==> src/rtl/cc_regaddr_select.sv <==
// -----------------------------------------------------------------------------
// cc_regaddr_select
//
// Register-address selector for the microprogrammed datapath. It sits between
// the IR/scratchpad field decoder, the MIR and the register file.
//
// For every address channel it picks either a zero-extended IR field (taken
// from an internal IR latch) or a MIR field, and registers the result
// (stage 1). Channels 0..NUM_CHANNELS-2 are read ports. Channel
// NUM_CHANNELS-1 is the write port.
//
// The write-port address and its write enable are carried through a
// WB_DELAY-deep write-back delay line. Reads that hit an in-flight valid,
// non-zero write address raise Conflict_Out.
//
// Ports
//   CC_REGADDR_SELECT_CLOCK_50                  system clock, rising edge
//   CC_REGADDR_SELECT_RESET_InHigh              asynchronous active-high reset
//   CC_REGADDR_SELECT_IRLoad_In                 load the IR latch from the scratchpad bus
//   CC_REGADDR_SELECT_ScratchpadSelection_InBus IR fields, channel 0 at LSBs
//   CC_REGADDR_SELECT_MIRSelection_InBus        MIR fields, channel 0 at LSBs
//   CC_REGADDR_SELECT_Select_InBus              per channel: 1 = MIR, 0 = IR latch
//   CC_REGADDR_SELECT_WriteEnable_In            write request for the write channel
//   CC_REGADDR_SELECT_Advance_In                pipeline enable (0 = stall)
//   CC_REGADDR_SELECT_data_OutBus               stage-1 addresses, channel 0 at LSBs
//   CC_REGADDR_SELECT_WriteAddr_OutBus          write address at end of the delay line
//   CC_REGADDR_SELECT_WriteValid_Out            write enable at end of the delay line
//   CC_REGADDR_SELECT_Conflict_Out              read-after-write hazard flag
// -----------------------------------------------------------------------------
module cc_regaddr_select #(
    parameter int DATAWIDTH_SCRATCHPAD_DIRECTION = 5,
    parameter int DATAWIDTH_MIR_DIRECTION        = 6,
    parameter int NUM_CHANNELS                   = 3,
    parameter int WB_DELAY                       = 2
) (
    input  logic                                                CC_REGADDR_SELECT_CLOCK_50,
    input  logic                                                CC_REGADDR_SELECT_RESET_InHigh,
    input  logic                                                CC_REGADDR_SELECT_IRLoad_In,
    input  logic [NUM_CHANNELS*DATAWIDTH_SCRATCHPAD_DIRECTION-1:0] CC_REGADDR_SELECT_ScratchpadSelection_InBus,
    input  logic [NUM_CHANNELS*DATAWIDTH_MIR_DIRECTION-1:0]     CC_REGADDR_SELECT_MIRSelection_InBus,
    input  logic [NUM_CHANNELS-1:0]                             CC_REGADDR_SELECT_Select_InBus,
    input  logic                                                CC_REGADDR_SELECT_WriteEnable_In,
    input  logic                                                CC_REGADDR_SELECT_Advance_In,
    output logic [NUM_CHANNELS*DATAWIDTH_MIR_DIRECTION-1:0]     CC_REGADDR_SELECT_data_OutBus,
    output logic [DATAWIDTH_MIR_DIRECTION-1:0]                  CC_REGADDR_SELECT_WriteAddr_OutBus,
    output logic                                                CC_REGADDR_SELECT_WriteValid_Out,
    output logic                                                CC_REGADDR_SELECT_Conflict_Out
);

    localparam int SpW   = DATAWIDTH_SCRATCHPAD_DIRECTION;
    localparam int MirW  = DATAWIDTH_MIR_DIRECTION;
    localparam int NumCh = NUM_CHANNELS;
    localparam int WrCh  = NUM_CHANNELS - 1;

    // Elaboration-time parameter sanity.
    if (SpW > MirW) begin : gBadFieldWidth
        $error("cc_regaddr_select: scratchpad field wider than MIR field");
    end
    if (NumCh < 2) begin : gBadChannelCount
        $error("cc_regaddr_select: at least one read and one write channel required");
    end
    if (WB_DELAY < 0 || WB_DELAY > 4) begin : gBadDelay
        $error("cc_regaddr_select: WB_DELAY must be in 0..4");
    end

    logic clk;
    logic rst;
    logic adv;

    assign clk = CC_REGADDR_SELECT_CLOCK_50;
    assign rst = CC_REGADDR_SELECT_RESET_InHigh;
    assign adv = CC_REGADDR_SELECT_Advance_In;

    // IR fields are narrower than register addresses; the upper bits are zero.
    function automatic logic [MirW-1:0] zeroExtend(input logic [SpW-1:0] field);
        logic [MirW-1:0] ext;
        ext            = '0;
        ext[SpW-1:0]   = field;
        return ext;
    endfunction

    // ---- stage 0: IR latch and per-channel source mux -----------------------
    // The latch ignores Advance_In so the decoder can refill it during stalls.
    logic [NumCh*SpW-1:0]  irLatch_p0;
    logic [NumCh*MirW-1:0] selAddr_p0;

    always_ff @(posedge clk or posedge rst) begin
        if (rst) begin
            irLatch_p0 <= '0;
        end else if (CC_REGADDR_SELECT_IRLoad_In) begin
            irLatch_p0 <= CC_REGADDR_SELECT_ScratchpadSelection_InBus;
        end
    end

    // The mux reads the latch register, never the scratchpad bus, so a field
    // loaded on an edge is not visible to stage 1 until the following edge.
    always_comb begin
        selAddr_p0 = '0;
        for (int ch = 0; ch < NumCh; ch++) begin
            if (CC_REGADDR_SELECT_Select_InBus[ch]) begin
                selAddr_p0[ch*MirW +: MirW] = CC_REGADDR_SELECT_MIRSelection_InBus[ch*MirW +: MirW];
            end else begin
                selAddr_p0[ch*MirW +: MirW] = zeroExtend(irLatch_p0[ch*SpW +: SpW]);
            end
        end
    end

    // ---- stage 1: registered channel addresses and write enable -------------
    logic [NumCh*MirW-1:0] addr_p1;
    logic                  vld_p1;

    always_ff @(posedge clk or posedge rst) begin
        if (rst) begin
            addr_p1 <= '0;
            vld_p1  <= 1'b0;
        end else if (adv) begin
            addr_p1 <= selAddr_p0;
            vld_p1  <= CC_REGADDR_SELECT_WriteEnable_In;
        end
    end

    assign CC_REGADDR_SELECT_data_OutBus = addr_p1;

    // ---- stage 2..: write-back delay line -----------------------------------
    if (WB_DELAY > 0) begin : gDelay
        logic [MirW-1:0]     wbAddr_p2 [WB_DELAY];
        logic [WB_DELAY-1:0] wbVld_p2;
        logic                conflict;

        always_ff @(posedge clk or posedge rst) begin
            if (rst) begin
                for (int i = 0; i < WB_DELAY; i++) begin
                    wbAddr_p2[i] <= '0;
                end
                wbVld_p2 <= '0;
            end else if (adv) begin
                wbAddr_p2[0] <= addr_p1[WrCh*MirW +: MirW];
                wbVld_p2[0]  <= vld_p1;
                for (int i = 1; i < WB_DELAY; i++) begin
                    wbAddr_p2[i] <= wbAddr_p2[i-1];
                    wbVld_p2[i]  <= wbVld_p2[i-1];
                end
            end
        end

        // Hazard compare uses only registered values, so it cannot glitch on
        // input changes. Address 0 is the hardwired zero register and never
        // creates a real dependency.
        always_comb begin
            conflict = 1'b0;
            for (int r = 0; r < NumCh - 1; r++) begin
                for (int e = 0; e < WB_DELAY; e++) begin
                    if (wbVld_p2[e]
                        && (addr_p1[r*MirW +: MirW] != '0)
                        && (addr_p1[r*MirW +: MirW] == wbAddr_p2[e])) begin
                        conflict = 1'b1;
                    end
                end
            end
        end

        assign CC_REGADDR_SELECT_WriteAddr_OutBus = wbAddr_p2[WB_DELAY-1];
        assign CC_REGADDR_SELECT_WriteValid_Out   = wbVld_p2[WB_DELAY-1];
        assign CC_REGADDR_SELECT_Conflict_Out     = conflict;
    end else begin : gNoDelay
        // No delay line: the write leaves straight from stage 1 and nothing
        // can be in flight, so there is never a hazard.
        assign CC_REGADDR_SELECT_WriteAddr_OutBus = addr_p1[WrCh*MirW +: MirW];
        assign CC_REGADDR_SELECT_WriteValid_Out   = vld_p1;
        assign CC_REGADDR_SELECT_Conflict_Out     = 1'b0;
    end

endmodule

==> config.mk <==
export PLATFORM = asap7
export DESIGN_NAME = cc_regaddr_select
export DESIGN_NICKNAME = d
export VERILOG_FILES = /design/src/rtl/cc_regaddr_select.sv
export SDC_FILE = /design/constraint.sdc
export NUM_CORES = 1
export LEC_CHECK = 0
export ABC_CLOCK_PERIOD_IN_PS = 320
export BUFFER_PORTS_ARGS = -buffer_cell BUFx3_ASAP7_75t_R
export CORE_ASPECT_RATIO = 1.75
export CORE_MARGIN = 1
export CORE_UTILIZATION = 35
export CORNER = BC
export CTS_BUF_LIST = BUFx4_ASAP7_75t_R BUFx8_ASAP7_75t_R
export DETAILED_ROUTE_END_ITERATION = 8
export GPL_ROUTABILITY_DRIVEN = 0
export PLACE_DENSITY = 0.54
export SYNTH_ARGS = -nofsm -noshare
export SYNTH_HDL_FRONTEND = slang
export SYNTH_SLANG_ARGS = --single-unit
==> constraint.sdc <==
# times in ps, capacitances in fF
create_clock -name CC_REGADDR_SELECT_CLOCK_50 -period 320 [get_ports CC_REGADDR_SELECT_CLOCK_50]
set_input_delay 48 -clock CC_REGADDR_SELECT_CLOCK_50 [delete_from_list [all_inputs] [get_ports CC_REGADDR_SELECT_CLOCK_50]]
set_output_delay 48 -clock CC_REGADDR_SELECT_CLOCK_50 [all_outputs]
set_load 1 [all_outputs]
==> run summary, run 1 <==
Summing over every cut layer, the via total after detailed routing is 2451. The average wire length per cell after detail routing was 1.69 um. Walking the worst path, the cells encountered are XOR2x2 -> OR4x1 -> OR4x1 -> AO32x1 -> OAI21x1 -> BUFx3. The number of unique standard cell types used by synthesis is 20. The final cycle utilization of the critical path came out at 0.854.

The flow ran to the end, and the final reports show no timing, DRC or antenna violations. The critical path in this run is classified as reg2out. For the maximum buffer depth of the clock tree, the log shows 2. The global routing M3 resource utilization was 0.146. Clock tree synthesis selected as its root buffer the cell BUFx4_ASAP7_75t_R.

The number of pins exceeding their max-slew limit in the final report is 0, and the core region area is 104 um2. The first global-routing pass estimated 1.23 mm of wire. For this design the ratio of total power to cell area is 11400 mW/mm2. The number of inserted diodes came out at 0. The clock insertion delay at the later pin of the skew report was 43 ps; the number of buffer and inverter stages on the critical path was 1.

The run gives 0 as the number of maximum-capacitance constraint violations. STA classifies the critical path startpoint as a flop. The smallest clock period supported by the final layout is computed as 273 ps. The global-route M2 utilization was 0.114. TritonCTS built the clock tree.

The area share of the largest cell type after synthesis came out at 0.493. 67 I/O pins were placed. Between clock sinks in the finished design, the worst skew comes to 1.72 ps. The aggregate routed wire length was 759 um; the post-layout net count was 390.

The run gives 0 as the hold buffer count at cts. The share of synthesized area occupied by flip-flops and latches is 0.493, and the total leakage power is 23.8 nW. The horizontal extent of the die is 9.77 um.

The layer with the highest usage was M3. After synthesis the cells add up to 36.9 um2. The total clock sinks is 48, and the clock input transition at the sequential cells of the worst setup and hold paths is 20 ps. For the number of hold violations in the final report, the log shows 0. The post-synthesis average cell area was 0.151 um2; the largest incremental delay on the critical path was 57 ps. The pre-antenna-repair detailed-routing pass consisted of 3 iterations.

Counting stages on the worst path, the most repeated cell is OR4x1_ASAP7_75t_R. The initial DRC count came out at 35. Post-route non-filler standard cell count: 450. The run gives 2 as the H-tree depth. The number of CTS-inserted buffers is 5.

The die covers 152 um2. The tightest min-delay check is of the in2reg type. The tools report the endpoint class of the critical path as an output pin. Of all nets on the critical path, the largest fanout is 4. The yosys synthesis warning count was 1; the quantity of I/O buffers inserted on ports was 66.

The run gives 0.354 as the initial cell density of the core. Slew of the pin with the lowest slew margin: 182 ps. Final setup violation count: 0.

On the final layout, the worst hold slack is 15.7 ps. The run gives 0 ps as the setup total negative slack. Global routing finished with a remaining overflow of 0. Once placement completed, the tool counted placed cells totaling 442. The die is 15.6 um tall. Number of global-route vias before repair: 2525. The layout-stage area growth over the synthesis result came out at 28.6%.

The number of gates resized after CTS was 0. Among all stages on the critical path, the largest delay is contributed by DFFASRHQNx1_ASAP7_75t_R. The worst ir drop on vdd was 0.00238 V; the post-synthesis instance total was 244. Power comes to 0.541 mW.

The initialized floorplan defines 50 standard-cell rows. The layout cell share with drive strength beyond 1 was 0.411. The all-layer global routing usage was 0.0642; the required arrival time at the worst endpoint was 272 ps. The run gives 611 um as the sum of net half-perimeters after detailed placement. The share of the core filled with cells is 0.456, and the arrival time of data at the critical path endpoint is 225 ps. DFFASRHQNx1_ASAP7_75t_R takes more of the synthesized area than any other cell. The global-route track usage on M4 is 0.0163, and the via density per instance is 5.45.

Entering global routing, the biggest net connects 34 pins. Critical path's top delay family: flip-flops. After clock tree synthesis, the setup repair step added 0 buffers. Once detail routing completed, the nets flagged for antenna violations numbered 0.

For the remaining max-slew budget at the tightest pin, the log shows 0.432. The synthesized design contains 48 register bits. Ranked by total cell area, the synthesized netlist is headed by DFFASRHQNx1_ASAP7_75t_R 49%, NAND2x1_ASAP7_75t_R 10%, OA21x2_ASAP7_75t_R 8.3%. The highest attainable clock frequency was 3.66 GHz. The run gives 0 as the detailed-route DRC error count.

Setup repair after global routing left no endpoint under its margin.
## state kept, by name, indices dropped and copies added, names as in the netlist
register / flops
gDelay.wbVld_p2: 2
CC_REGADDR_SELECT_data_OutBus: 18
CC_REGADDR_SELECT_WriteAddr_OutBus: 6
vld_p1: 1
gDelay.wbAddr_p2: 6
irLatch_p0: 15
## worst paths after layout
kind / start / to / slack, ps / cells after the start
worst min register to register: CC_REGADDR_SELECT_data_OutBus[16]$_DFFE_PP0P_ / CC_REGADDR_SELECT_data_OutBus[16]$_DFFE_PP0P_ / 38 / 1
worst max register to register: gDelay.wbAddr_p2[9]$_DFFE_PP0P_ / CC_REGADDR_SELECT_WriteAddr_OutBus[3]$_DFFE_PP0P_ / 217 / 2
min in group asynchronous: CC_REGADDR_SELECT_RESET_InHigh / irLatch_p0[7]$_DFFE_PP0P_ / 23 / 2
worst max-delay path: gDelay.wbAddr_p2[11]$_DFFE_PP0P_ / CC_REGADDR_SELECT_Conflict_Out / 47 / 6
worst min-delay path: CC_REGADDR_SELECT_ScratchpadSelection_InBus[7] / irLatch_p0[7]$_DFFE_PP0P_ / 16 / 2
max in group asynchronous: CC_REGADDR_SELECT_RESET_InHigh / CC_REGADDR_SELECT_data_OutBus[2]$_DFFE_PP0P_ / 218 / 3
## placed cells by master (no fill, tap or decap)
master and instances:
NAND2x1_ASAP7_75t_R 44, AND4x2_ASAP7_75t_R 1, AO32x1_ASAP7_75t_R 1, OA21x2_ASAP7_75t_R 30, AO22x1_ASAP7_75t_R 3, OA211x2_ASAP7_75t_R 15
AND3x1_ASAP7_75t_R 4, TIEHIx1_ASAP7_75t_R 48, INVx2_ASAP7_75t_R 2, OR4x1_ASAP7_75t_R 6, AND4x1_ASAP7_75t_R 1, BUFx8_ASAP7_75t_R 1
BUFx6f_ASAP7_75t_R 1, AND2x2_ASAP7_75t_R 1, OAI21x1_ASAP7_75t_R 1, OR3x1_ASAP7_75t_R 2, BUFx4_ASAP7_75t_R 5, DFFASRHQNx1_ASAP7_75t_R 48
AO21x1_ASAP7_75t_R 4, INVx1_ASAP7_75t_R 28, BUFx3_ASAP7_75t_R 68, XOR2x2_ASAP7_75t_R 19, AOI21x1_ASAP7_75t_R 16, AO222x2_ASAP7_75t_R 1
## worst register-to-register path, delay by kind of cell (launching register included)
family | cells | stage delay (ps)
AO/OA/AOI/OAI | 1 | 18
flip-flops | 1 | 57
AND/OR/NAND/NOR | 1 | 16
## area by class of cell
cell class / count / area (um2)
clock buffer: 6 / 0.685
clock inverter: 2 / 0.117
fill: 613 / 56.7
inverter: 28 / 1.22
multi-input combinational: 149 / 16.2
sequential: 48 / 18.2
tap: 100 / 2.92
tie: 48 / 2.10
timing repair buffer: 69 / 6.09
## per-stage QoR
step	setup slack (ps)	instance area, um2
finish	46.7	47.5
floorplan	116	39.0
global placement	97.7	46.7
CTS	45.4	47.5
global route	38.3	47.5
detailed placement	94.8	46.7
## metal layers
metal,vias up,wire length [um]
M7,-,0
M6,0,0
M5,2,53
M4,52,31
M3,93,419
M2,1342,255
M1,962,-
## cells by family after synthesis
kind of cell    synth area share
compound gates             0.212
xor+xnor                  0.0825
simple gates               0.143
buf+inv                   0.0687
flops                      0.493
other cells              0.00118
## Yosys cell counts, drive strengths merged
| library cell | n |
|---|---|
| AND3 | 4 |
| AO21 | 4 |
| AO222 | 1 |
| OA21 | 30 |
| AO22 | 3 |
| AND2 | 1 |
| XOR2 | 19 |
| TIEHI | 1 |
| NAND2 | 44 |
| DFFASRHQN | 48 |
| INV | 28 |
| AOI21 | 16 |
| AND4 | 2 |
| OR3 | 2 |
| OA211 | 15 |
| BUF | 18 |
| OR4 | 6 |
| OAI21 | 1 |
| AO32 | 1 |
## where the power goes
part / leakage, nW / switching [mW] / internal (mW)
Combinational: 17.4 / 0.0639 / 0.0987
Clock: 0.598 / 0.0713 / 0.0537
Sequential: 5.84 / 0.0321 / 0.222
No activity file was read; power rests on OpenSTA's default activity.
==> run 2, diff against run 1 <==
--- a/config.mk
+++ b/config.mk
@@ -5,7 +5,6 @@
 export SDC_FILE = /design/constraint.sdc
 export NUM_CORES = 1
 export LEC_CHECK = 0
-export ABC_CLOCK_PERIOD_IN_PS = 320
 export BUFFER_PORTS_ARGS = -buffer_cell BUFx3_ASAP7_75t_R
 export CORE_ASPECT_RATIO = 1.75
 export CORE_MARGIN = 1
@@ -14,7 +13,9 @@
 export CTS_BUF_LIST = BUFx4_ASAP7_75t_R BUFx8_ASAP7_75t_R
 export DETAILED_ROUTE_END_ITERATION = 8
 export GPL_ROUTABILITY_DRIVEN = 0
+export MAX_ROUTING_LAYER = M5
 export PLACE_DENSITY = 0.54
+export SKIP_CTS_REPAIR_TIMING = 1
 export SYNTH_ARGS = -nofsm -noshare
 export SYNTH_HDL_FRONTEND = slang
 export SYNTH_SLANG_ARGS = --single-unit
==> run 2 against run 1 <==
  * Via count rose by 0.69%
  * Flip-flop and latch count did not move
  * Die area did not move
  * Global-route usage rose by 2.0 points
  * Maximum frequency fell by 0.16%
  * Power barely moved
  * Largest cell class unchanged
  * Final cell count did not move
  * First-iteration DRC count fell by 14%
  * Routed wire length fell by 0.53%
  * Non-clock buffer count did not move
  * Largest power group unchanged
  * Sequential share of layout area did not move
  * Clock-buffer cell count did not move
  * Critical endpoint unchanged
==> run summary, run 2 (synthesis results as in run 1) <==
Detailed routing inserted a total of 2468 vias. In this run the count of I/O pins placed on the die edge is 67. After detailed routing, the average wire length per cell comes to 1.68 um.

The tools report the number of pins exceeding their max-slew limit in the final report as 0. The start point of the critical path is gDelay.wbAddr_p2[11]$_DFFE_PP0P_. The final cycle utilization of the critical path was 0.856; the maximum buffer depth of the clock tree was 2. The run gives 31 um as the M4 routed wirelength. The logs give 0 for the final setup violation count and 390 for the post-layout net count. The routed design could run at a clock period as short as 274 ps. For this run, the detailed router's first-pass iteration total came to 3.

Dividing total power by cell area gives a power density of 11400 mW/mm2. Number of CTS-inserted buffers: 5. The logs give 257 um for the routed length on M2 and 0 for the remaining number of nets flagged by the antenna check after routing. Among the stages of the critical path, the cell type that occurs most often is OR4x1_ASAP7_75t_R. The all-layer global routing usage was 0.0841. The run finished with clean final reports. For the number of hold violations in the final report, the log shows 0. In this run, the number of DRC markers left after iteration 0 of detailed routing was 30.

Of all nets on the critical path, the largest fanout is 4. In this design, the stage delay of the slowest critical-path cell is 57 ps. The first global-routing pass estimated 1.23 mm of wire. At the worst endpoint, the required time is 272 ps. Summed over all cells, the static leakage comes to 23.8 nW. The worst setup path is launched from a flop. The die extent in y came out at 15.6 um. Counting buffers and inverters, the worst setup path is 6 cells deep. Summing all multi-input logic gate instances after layout gives 16.2 um2.

For the worst flop-to-flop path, the logic depth is 2. Input and output buffers added on the ports amount to 66. The floorplan step defined a core boundary enclosing 104 um2.

Overall power consumption after layout is estimated at 0.541 mW. After layout, the worst setup slack is 46.2 ps. For the total clock sinks, the log shows 48. The layout-stage area growth over the synthesis result was 28.6%; the total grt overflow was 0. The layout cell share with drive strength beyond 1 was 0.411. The initial cell density of the core is 0.354.

The critical path's top delay family is flip-flops. The final layout contains routed wiring with a total length of 755 um. Via density per instance: 5.48. The repair_antennas step left the layout with diodes totalling 0.

The top cell types in the final layout, fill and taps aside, are 68 x BUFx3_ASAP7_75t_R, 48 x DFFASRHQNx1_ASAP7_75t_R, 48 x TIEHIx1_ASAP7_75t_R. The clock tree synthesis step divided the H-tree into 2 levels. Entering global routing, the biggest net connects 34 pins.

Summing all flip-flop and latch instances after layout gives 18.2 um2. The number of flip-flops in the largest register was 18; the worst hold margin was 15.7 ps. The tree is rooted in a BUFx4_ASAP7_75t_R. In this run the critical register-to-register path is launched from gDelay.wbAddr_p2[8]$_DFFE_PP0P_.

In this run the critical register-to-register path is captured at CC_REGADDR_SELECT_WriteAddr_OutBus[2]$_DFFE_PP0P_. Timing analysis after detailed placement gives a worst setup slack of 95.6 ps. Setup repair after global routing left no endpoint under its margin. TritonCTS built the clock tree. The number of buffer and inverter stages on the critical path is 1, and the clock input transition at the sequential cells of the worst setup and hold paths is 20 ps.

The later pin in the worst-skew pair is clocked with a latency of 43 ps. For the number of global-route vias before repair, the log shows 2483. After routing, the total negative slack on setup checks comes to 0 ps.

Leaving out fill and tap cells, the most frequent cell in the layout is BUFx3_ASAP7_75t_R. The floorplan step set the die width to 9.77 um. Based on the critical path, the design can be clocked at up to 3.65 GHz. The endpoint class of the critical path was an output pin.

The end of the critical path is CC_REGADDR_SELECT_Conflict_Out. Across the routed clock network, the largest skew measured is 1.84 ps. The total of fill cells in the finished design was 588.

The tools report the M3 wire length as 415 um. Data arrives at the worst endpoint at 226 ps. The remaining max-slew budget at the tightest pin was 0.428. Across the run, the number of max-cap violations was 0.

Cell with the largest stage delay on the worst path: DFFASRHQNx1_ASAP7_75t_R. The number of rows in the core area was 50; the detailed-route DRC error count was 0. After legalization and detailed placement, the total HPWL measured 609 um. The class of the most critical hold timing path is in2reg.

The critical path goes through XOR2x2 -> OR4x1 -> OR4x1 -> AO32x1 -> OAI21x1 -> BUFx3. The worst setup path is of the reg2out kind. The tools report the worst setup slack for register-to-register paths as 217 ps. The die covers 152 um2.

The worst ir drop on vdd was 0.00253 V; the slew of the pin with the lowest slew margin was 183 ps.
[run 2: area by class of cell]
class,instances,share of cell area
Timing Repair Buffer,69,0.128
Tie cell,48,0.0442
Sequential cell,48,0.383
Clock buffer,6,0.0144
Clock inverter,2,0.00246
Multi-Input combinational cell,149,0.340
Tap cell,100,0.0614
Inverter,28,0.0258
[run 2: how the worst min path moves through the flow]
| stage | start | slack [ps] | cells past startpoint | end |
|---|---|---|---|---|
| floorplan | CC_REGADDR_SELECT_data_OutBus[16]$_DFFE_PP0P_ | 37 | 1 | CC_REGADDR_SELECT_data_OutBus[16]$_DFFE_PP0P_ |
| detailed placement | CC_REGADDR_SELECT_data_OutBus[14]$_DFFE_PP0P_ | 39 | 1 | CC_REGADDR_SELECT_data_OutBus[14]$_DFFE_PP0P_ |
| finish | CC_REGADDR_SELECT_ScratchpadSelection_InBus[7] | 16 | 2 | irLatch_p0[7]$_DFFE_PP0P_ |
| CTS | CC_REGADDR_SELECT_ScratchpadSelection_InBus[7] | 14 | 2 | irLatch_p0[7]$_DFFE_PP0P_ |
| global placement | CC_REGADDR_SELECT_data_OutBus[13]$_DFFE_PP0P_ | 38 | 1 | CC_REGADDR_SELECT_data_OutBus[13]$_DFFE_PP0P_ |
| global route | CC_REGADDR_SELECT_ScratchpadSelection_InBus[7] | 14 | 2 | irLatch_p0[7]$_DFFE_PP0P_ |
[run 2: per-stage QoR]
| step | instance area (um2) | std cells | utilization |
|---|---|---|---|
| floorplan | 39.0 | 291 | - |
| global placement | 46.7 | 442 | 0.448 |
| detailed placement | 46.7 | 442 | 0.448 |
| CTS | 47.5 | 450 | 0.456 |
| global route | 47.5 | 450 | 0.456 |
| finish | 47.5 | 450 | 0.456 |
[run 2: worst reg2reg max path, stage by stage (launching register included)]
cell                     delay, ps
DFFASRHQNx1_ASAP7_75t_R         59
NAND2x1_ASAP7_75t_R             14
OA21x2_ASAP7_75t_R              18
[run 2: layer usage]
layer	vias to the layer above	part of all wire	GRT usage
M4	50	0.041	0.0155
M7	-	0	-
M1	962	-	-
M6	0	0	-
M5	0	0.066	0.0340
M2	1343	0.34	0.115
M3	113	0.55	0.148
[run 2: power breakdown]
group          switching [mW]  internal, mW  leakage, nW
clock                  0.0710        0.0537        0.598
combinational          0.0640        0.0987         17.4
sequential             0.0320         0.222         5.84
total                   0.167         0.374         23.8
==> run 3, diff against run 2 <==
--- a/config.mk
+++ b/config.mk
@@ -6,15 +6,17 @@
 export NUM_CORES = 1
 export LEC_CHECK = 0
 export BUFFER_PORTS_ARGS = -buffer_cell BUFx3_ASAP7_75t_R
+export CAP_MARGIN = 20
 export CORE_ASPECT_RATIO = 1.75
 export CORE_MARGIN = 1
-export CORE_UTILIZATION = 35
+export CORE_UTILIZATION = 41
 export CORNER = BC
 export CTS_BUF_LIST = BUFx4_ASAP7_75t_R BUFx8_ASAP7_75t_R
 export DETAILED_ROUTE_END_ITERATION = 8
 export GPL_ROUTABILITY_DRIVEN = 0
+export GPL_TIMING_DRIVEN = 0
 export MAX_ROUTING_LAYER = M5
-export PLACE_DENSITY = 0.54
+export PLACE_DENSITY = 0.62
 export SKIP_CTS_REPAIR_TIMING = 1
 export SYNTH_ARGS = -nofsm -noshare
 export SYNTH_HDL_FRONTEND = slang
==> run 3 against run 2 <==
  * Register-to-register slack improved by 2 ps
  * Non-clock buffer count rose by 17
  * Worst setup slack improved by 1.2 ps
  * Worst hold slack got worse by 0.25 ps
  * Clock power fell by 5%
  * Via count rose by 2.2%
  * Largest cell class unchanged
==> run summary, run 3 (synthesis results as in run 1) <==
The flow ran to the end, and the final reports show no timing, DRC or antenna violations. The cell with the largest stage delay on the worst path is DFFASRHQNx1_ASAP7_75t_R. The tools report the remaining max-slew budget at the tightest pin as 0.693. The count of buffers added on input and output ports is 66. The cell depth of the worst setup path was 6.

The worst hold path passes through 2 cells. For this run, the top clock speed supported by timing is 3.67 GHz. Setup violations remaining at the end of the flow were counted as 0.

CTS saw 48 sinks. The layout has 494 filler cells. For the number of CTS-inserted buffers, the log shows 5. The number of flip-flops in the largest register is 18.

Remaining number of nets flagged by the antenna check after routing: 0. STA puts the critical path data arrival time at 225 ps. For the power spent charging and discharging nets, the log shows 0.168 mW. The most common cell type on the critical path is OR4x1_ASAP7_75t_R. For the routed via count, the log shows 2522. The routed design uses 401 um of M3 wire. During I/O placement, the number of pins put on the boundary was 67.

Using the TritonRoute via totals, the vias-per-cell ratio works out to 5.49. TritonCTS built the clock tree. Wire length of the first global-routing pass: 1.20 mm.

The combinational group share of total power was 0.312. For the global-route M2 utilization, the log shows 0.141. In this run the horizontal extent of the chip is 9.18 um. After the flow finishes, the layout carries non-filler instances totaling 459. The core region area is 88.5 um2.

The cell count after placement is 451, and the placed cell area is 48.0 um2. Traced cell by cell, the critical path runs through XOR2x2 -> OR4x1 -> OR4x1 -> AO32x1 -> OAI21x1 -> BUFx3. The number of pins exceeding their max-slew limit in the final report was 0. In the routed design, unresolved DRC markers number 0.

The share of the core filled with cells is 0.550. The all-layer global routing usage came out at 0.0937. The tools report the required arrival time at the worst endpoint as 272 ps. The clock reaches the later pin of the worst-skew pair after 43 ps.

The final layout contains routed wiring with a total length of 740 um. Entering global routing, the biggest net connects 20 pins. For flop-to-flop paths, the worst setup slack is 219 ps. Number of hold violations in the final report: 0. The layout cell share with drive strength beyond 1 works out to 0.439.

Endpoint class of the critical path: an output pin. The min-delay analysis places its worst path in the category in2reg. Most common cell after layout, fill and taps aside: BUFx3_ASAP7_75t_R.

In this design, the largest share of critical-path delay is due to flip-flops. The tools report the global routing M3 resource utilization as 0.159. The tools report the area of the die as 134 um2. Summing all non-filler instances in the final layout gives an area of 48.7 um2. Setup total negative slack on the finished layout was measured at 0 ps.

For the total leakage power, the log shows 24.8 nW. After clock tree synthesis, the clock-pin slew on the worst setup and hold paths is 20 ps. The H-tree depth is 2. The largest single stage delay on the critical path is 59 ps. Clock tree synthesis selected as its root buffer the cell BUFx4_ASAP7_75t_R. The clock share of power is 0.219, and the switching fraction of total power is 0.310. The layer flagged by global routing as most heavily used is M3.

Die extent in y: 14.6 um. The detailed router put a total of 262 um of wire on M2. The slew of the pin with the lowest slew margin is 98.2 ps. Global routing finished with a remaining overflow of 0. Setup repair after global routing left no endpoint under its margin. The detailed router finished its first iteration with 70 violations. The first detailed-routing pass ran for 3 iterations. The number of cells on the worst reg-to-reg path is 2, and the maximum buffer depth of the clock tree is 2. The average wire length per cell after detail routing was 1.61 um; the layout-stage area growth over the synthesis result was 31.8%.

The tools report the global-route track usage on M4 as 0.0154. The number of rows in the core area was 46. The number of global-route vias before repair was 2522. Detailed placement ended at an HPWL of 608 um.

Total power density per cell area: 11100 mW/mm2. The setup path with the least slack is of type reg2out. For the post-route clock skew, the log shows 2.55 ps. The final layout contains 407 nets.

STA classifies the critical path startpoint as a flop. The number of inserted diodes came out at 0. The tools report the sequential power share as 0.468. The final cycle utilization of the critical path was 0.852.

The library cells used most frequently in the layout, excluding fill and tap cells, are 66 x BUFx3_ASAP7_75t_R, 48 x DFFASRHQNx1_ASAP7_75t_R, 48 x TIEHIx1_ASAP7_75t_R. The number of buffer and inverter stages on the critical path is 1. The internal power component was 0.374 mW; the M4 routed wirelength was 33 um. The initial cell density of the core is 0.417.

Across the VDD grid, the largest voltage drop is 0.00337 V. Along the worst path, the maximum fanout reaches 5. The routed design could run at a clock period as short as 273 ps.

Max-cap violations in this run came to 0.
-- run 3: cell types whose count changed in the layout (fill, tap and decap cells not counted), sizes merged --
cell	delta
BUF	+17
-- run 3: path summary, 6_finish.rpt --
kind / end / start
min: irLatch_p0[3]$_DFFE_PP0P_ / CC_REGADDR_SELECT_ScratchpadSelection_InBus[3]
max: CC_REGADDR_SELECT_Conflict_Out / CC_REGADDR_SELECT_data_OutBus[3]$_DFFE_PP0P_
min reg2reg: CC_REGADDR_SELECT_data_OutBus[16]$_DFFE_PP0P_ / CC_REGADDR_SELECT_data_OutBus[16]$_DFFE_PP0P_
min in group asynchronous: CC_REGADDR_SELECT_data_OutBus[10]$_DFFE_PP0P_ / CC_REGADDR_SELECT_RESET_InHigh
max in group asynchronous: CC_REGADDR_SELECT_data_OutBus[0]$_DFFE_PP0P_ / CC_REGADDR_SELECT_RESET_InHigh
max reg2reg: CC_REGADDR_SELECT_WriteAddr_OutBus[2]$_DFFE_PP0P_ / gDelay.wbAddr_p2[8]$_DFFE_PP0P_
-- run 3: worst reg2reg max path, delay by kind of cell, from the launching register on --
family          cells  stage delay (ps)
flops               1               58
compound gates      1               17
simple gates        1               14
-- run 3: layer usage --
metal / up-vias / part of all wire
M6: 0 / 0
M4: 40 / 0.045
M7: - / 0
M2: 1372 / 0.35
M5: 0 / 0.058
M3: 114 / 0.54
M1: 996 / -
-- run 3: cell type report --
| cell class | instances | area [um2] | area share |
|---|---|---|---|
| tie cells | 48 | 2.10 | 0.0431 |
| inverters | 28 | 1.22 | 0.0251 |
| clock inverters | 2 | 0.131 | 0.00269 |
| well taps | 92 | 2.68 | 0.0551 |
| repair buffers | 68 | 6.27 | 0.129 |
| flip-flops and latches | 48 | 18.2 | 0.374 |
| plain buffers | 18 | 1.31 | 0.0269 |
| multi-input cells | 149 | 16.2 | 0.332 |
| clock buffers | 6 | 0.612 | 0.0126 |
-- run 3: power groups by stage --
stage	Clock (mW)	Sequential [mW]	Combinational, mW
3_5_place_dp	0	0.260	0.170
3_3_place_gp	0	0.260	0.167
6_report	0.119	0.254	0.169
5_1_grt	0.129	0.256	0.178
2_1_floorplan	0	0.254	0.120
4_1_cts	0.123	0.254	0.171
-- run 3: metrics by stage --
step	setup WS [ps]	power (mW)	hold WS [ps]
2_1_floorplan	116	0.374	37.4
3_3_place_gp	93.6	0.427	38.3
3_5_place_dp	94.1	0.430	38.6
4_1_cts	45.0	0.548	14.0
5_1_grt	38.0	0.563	12.8
6_report	47.4	0.542	15.4
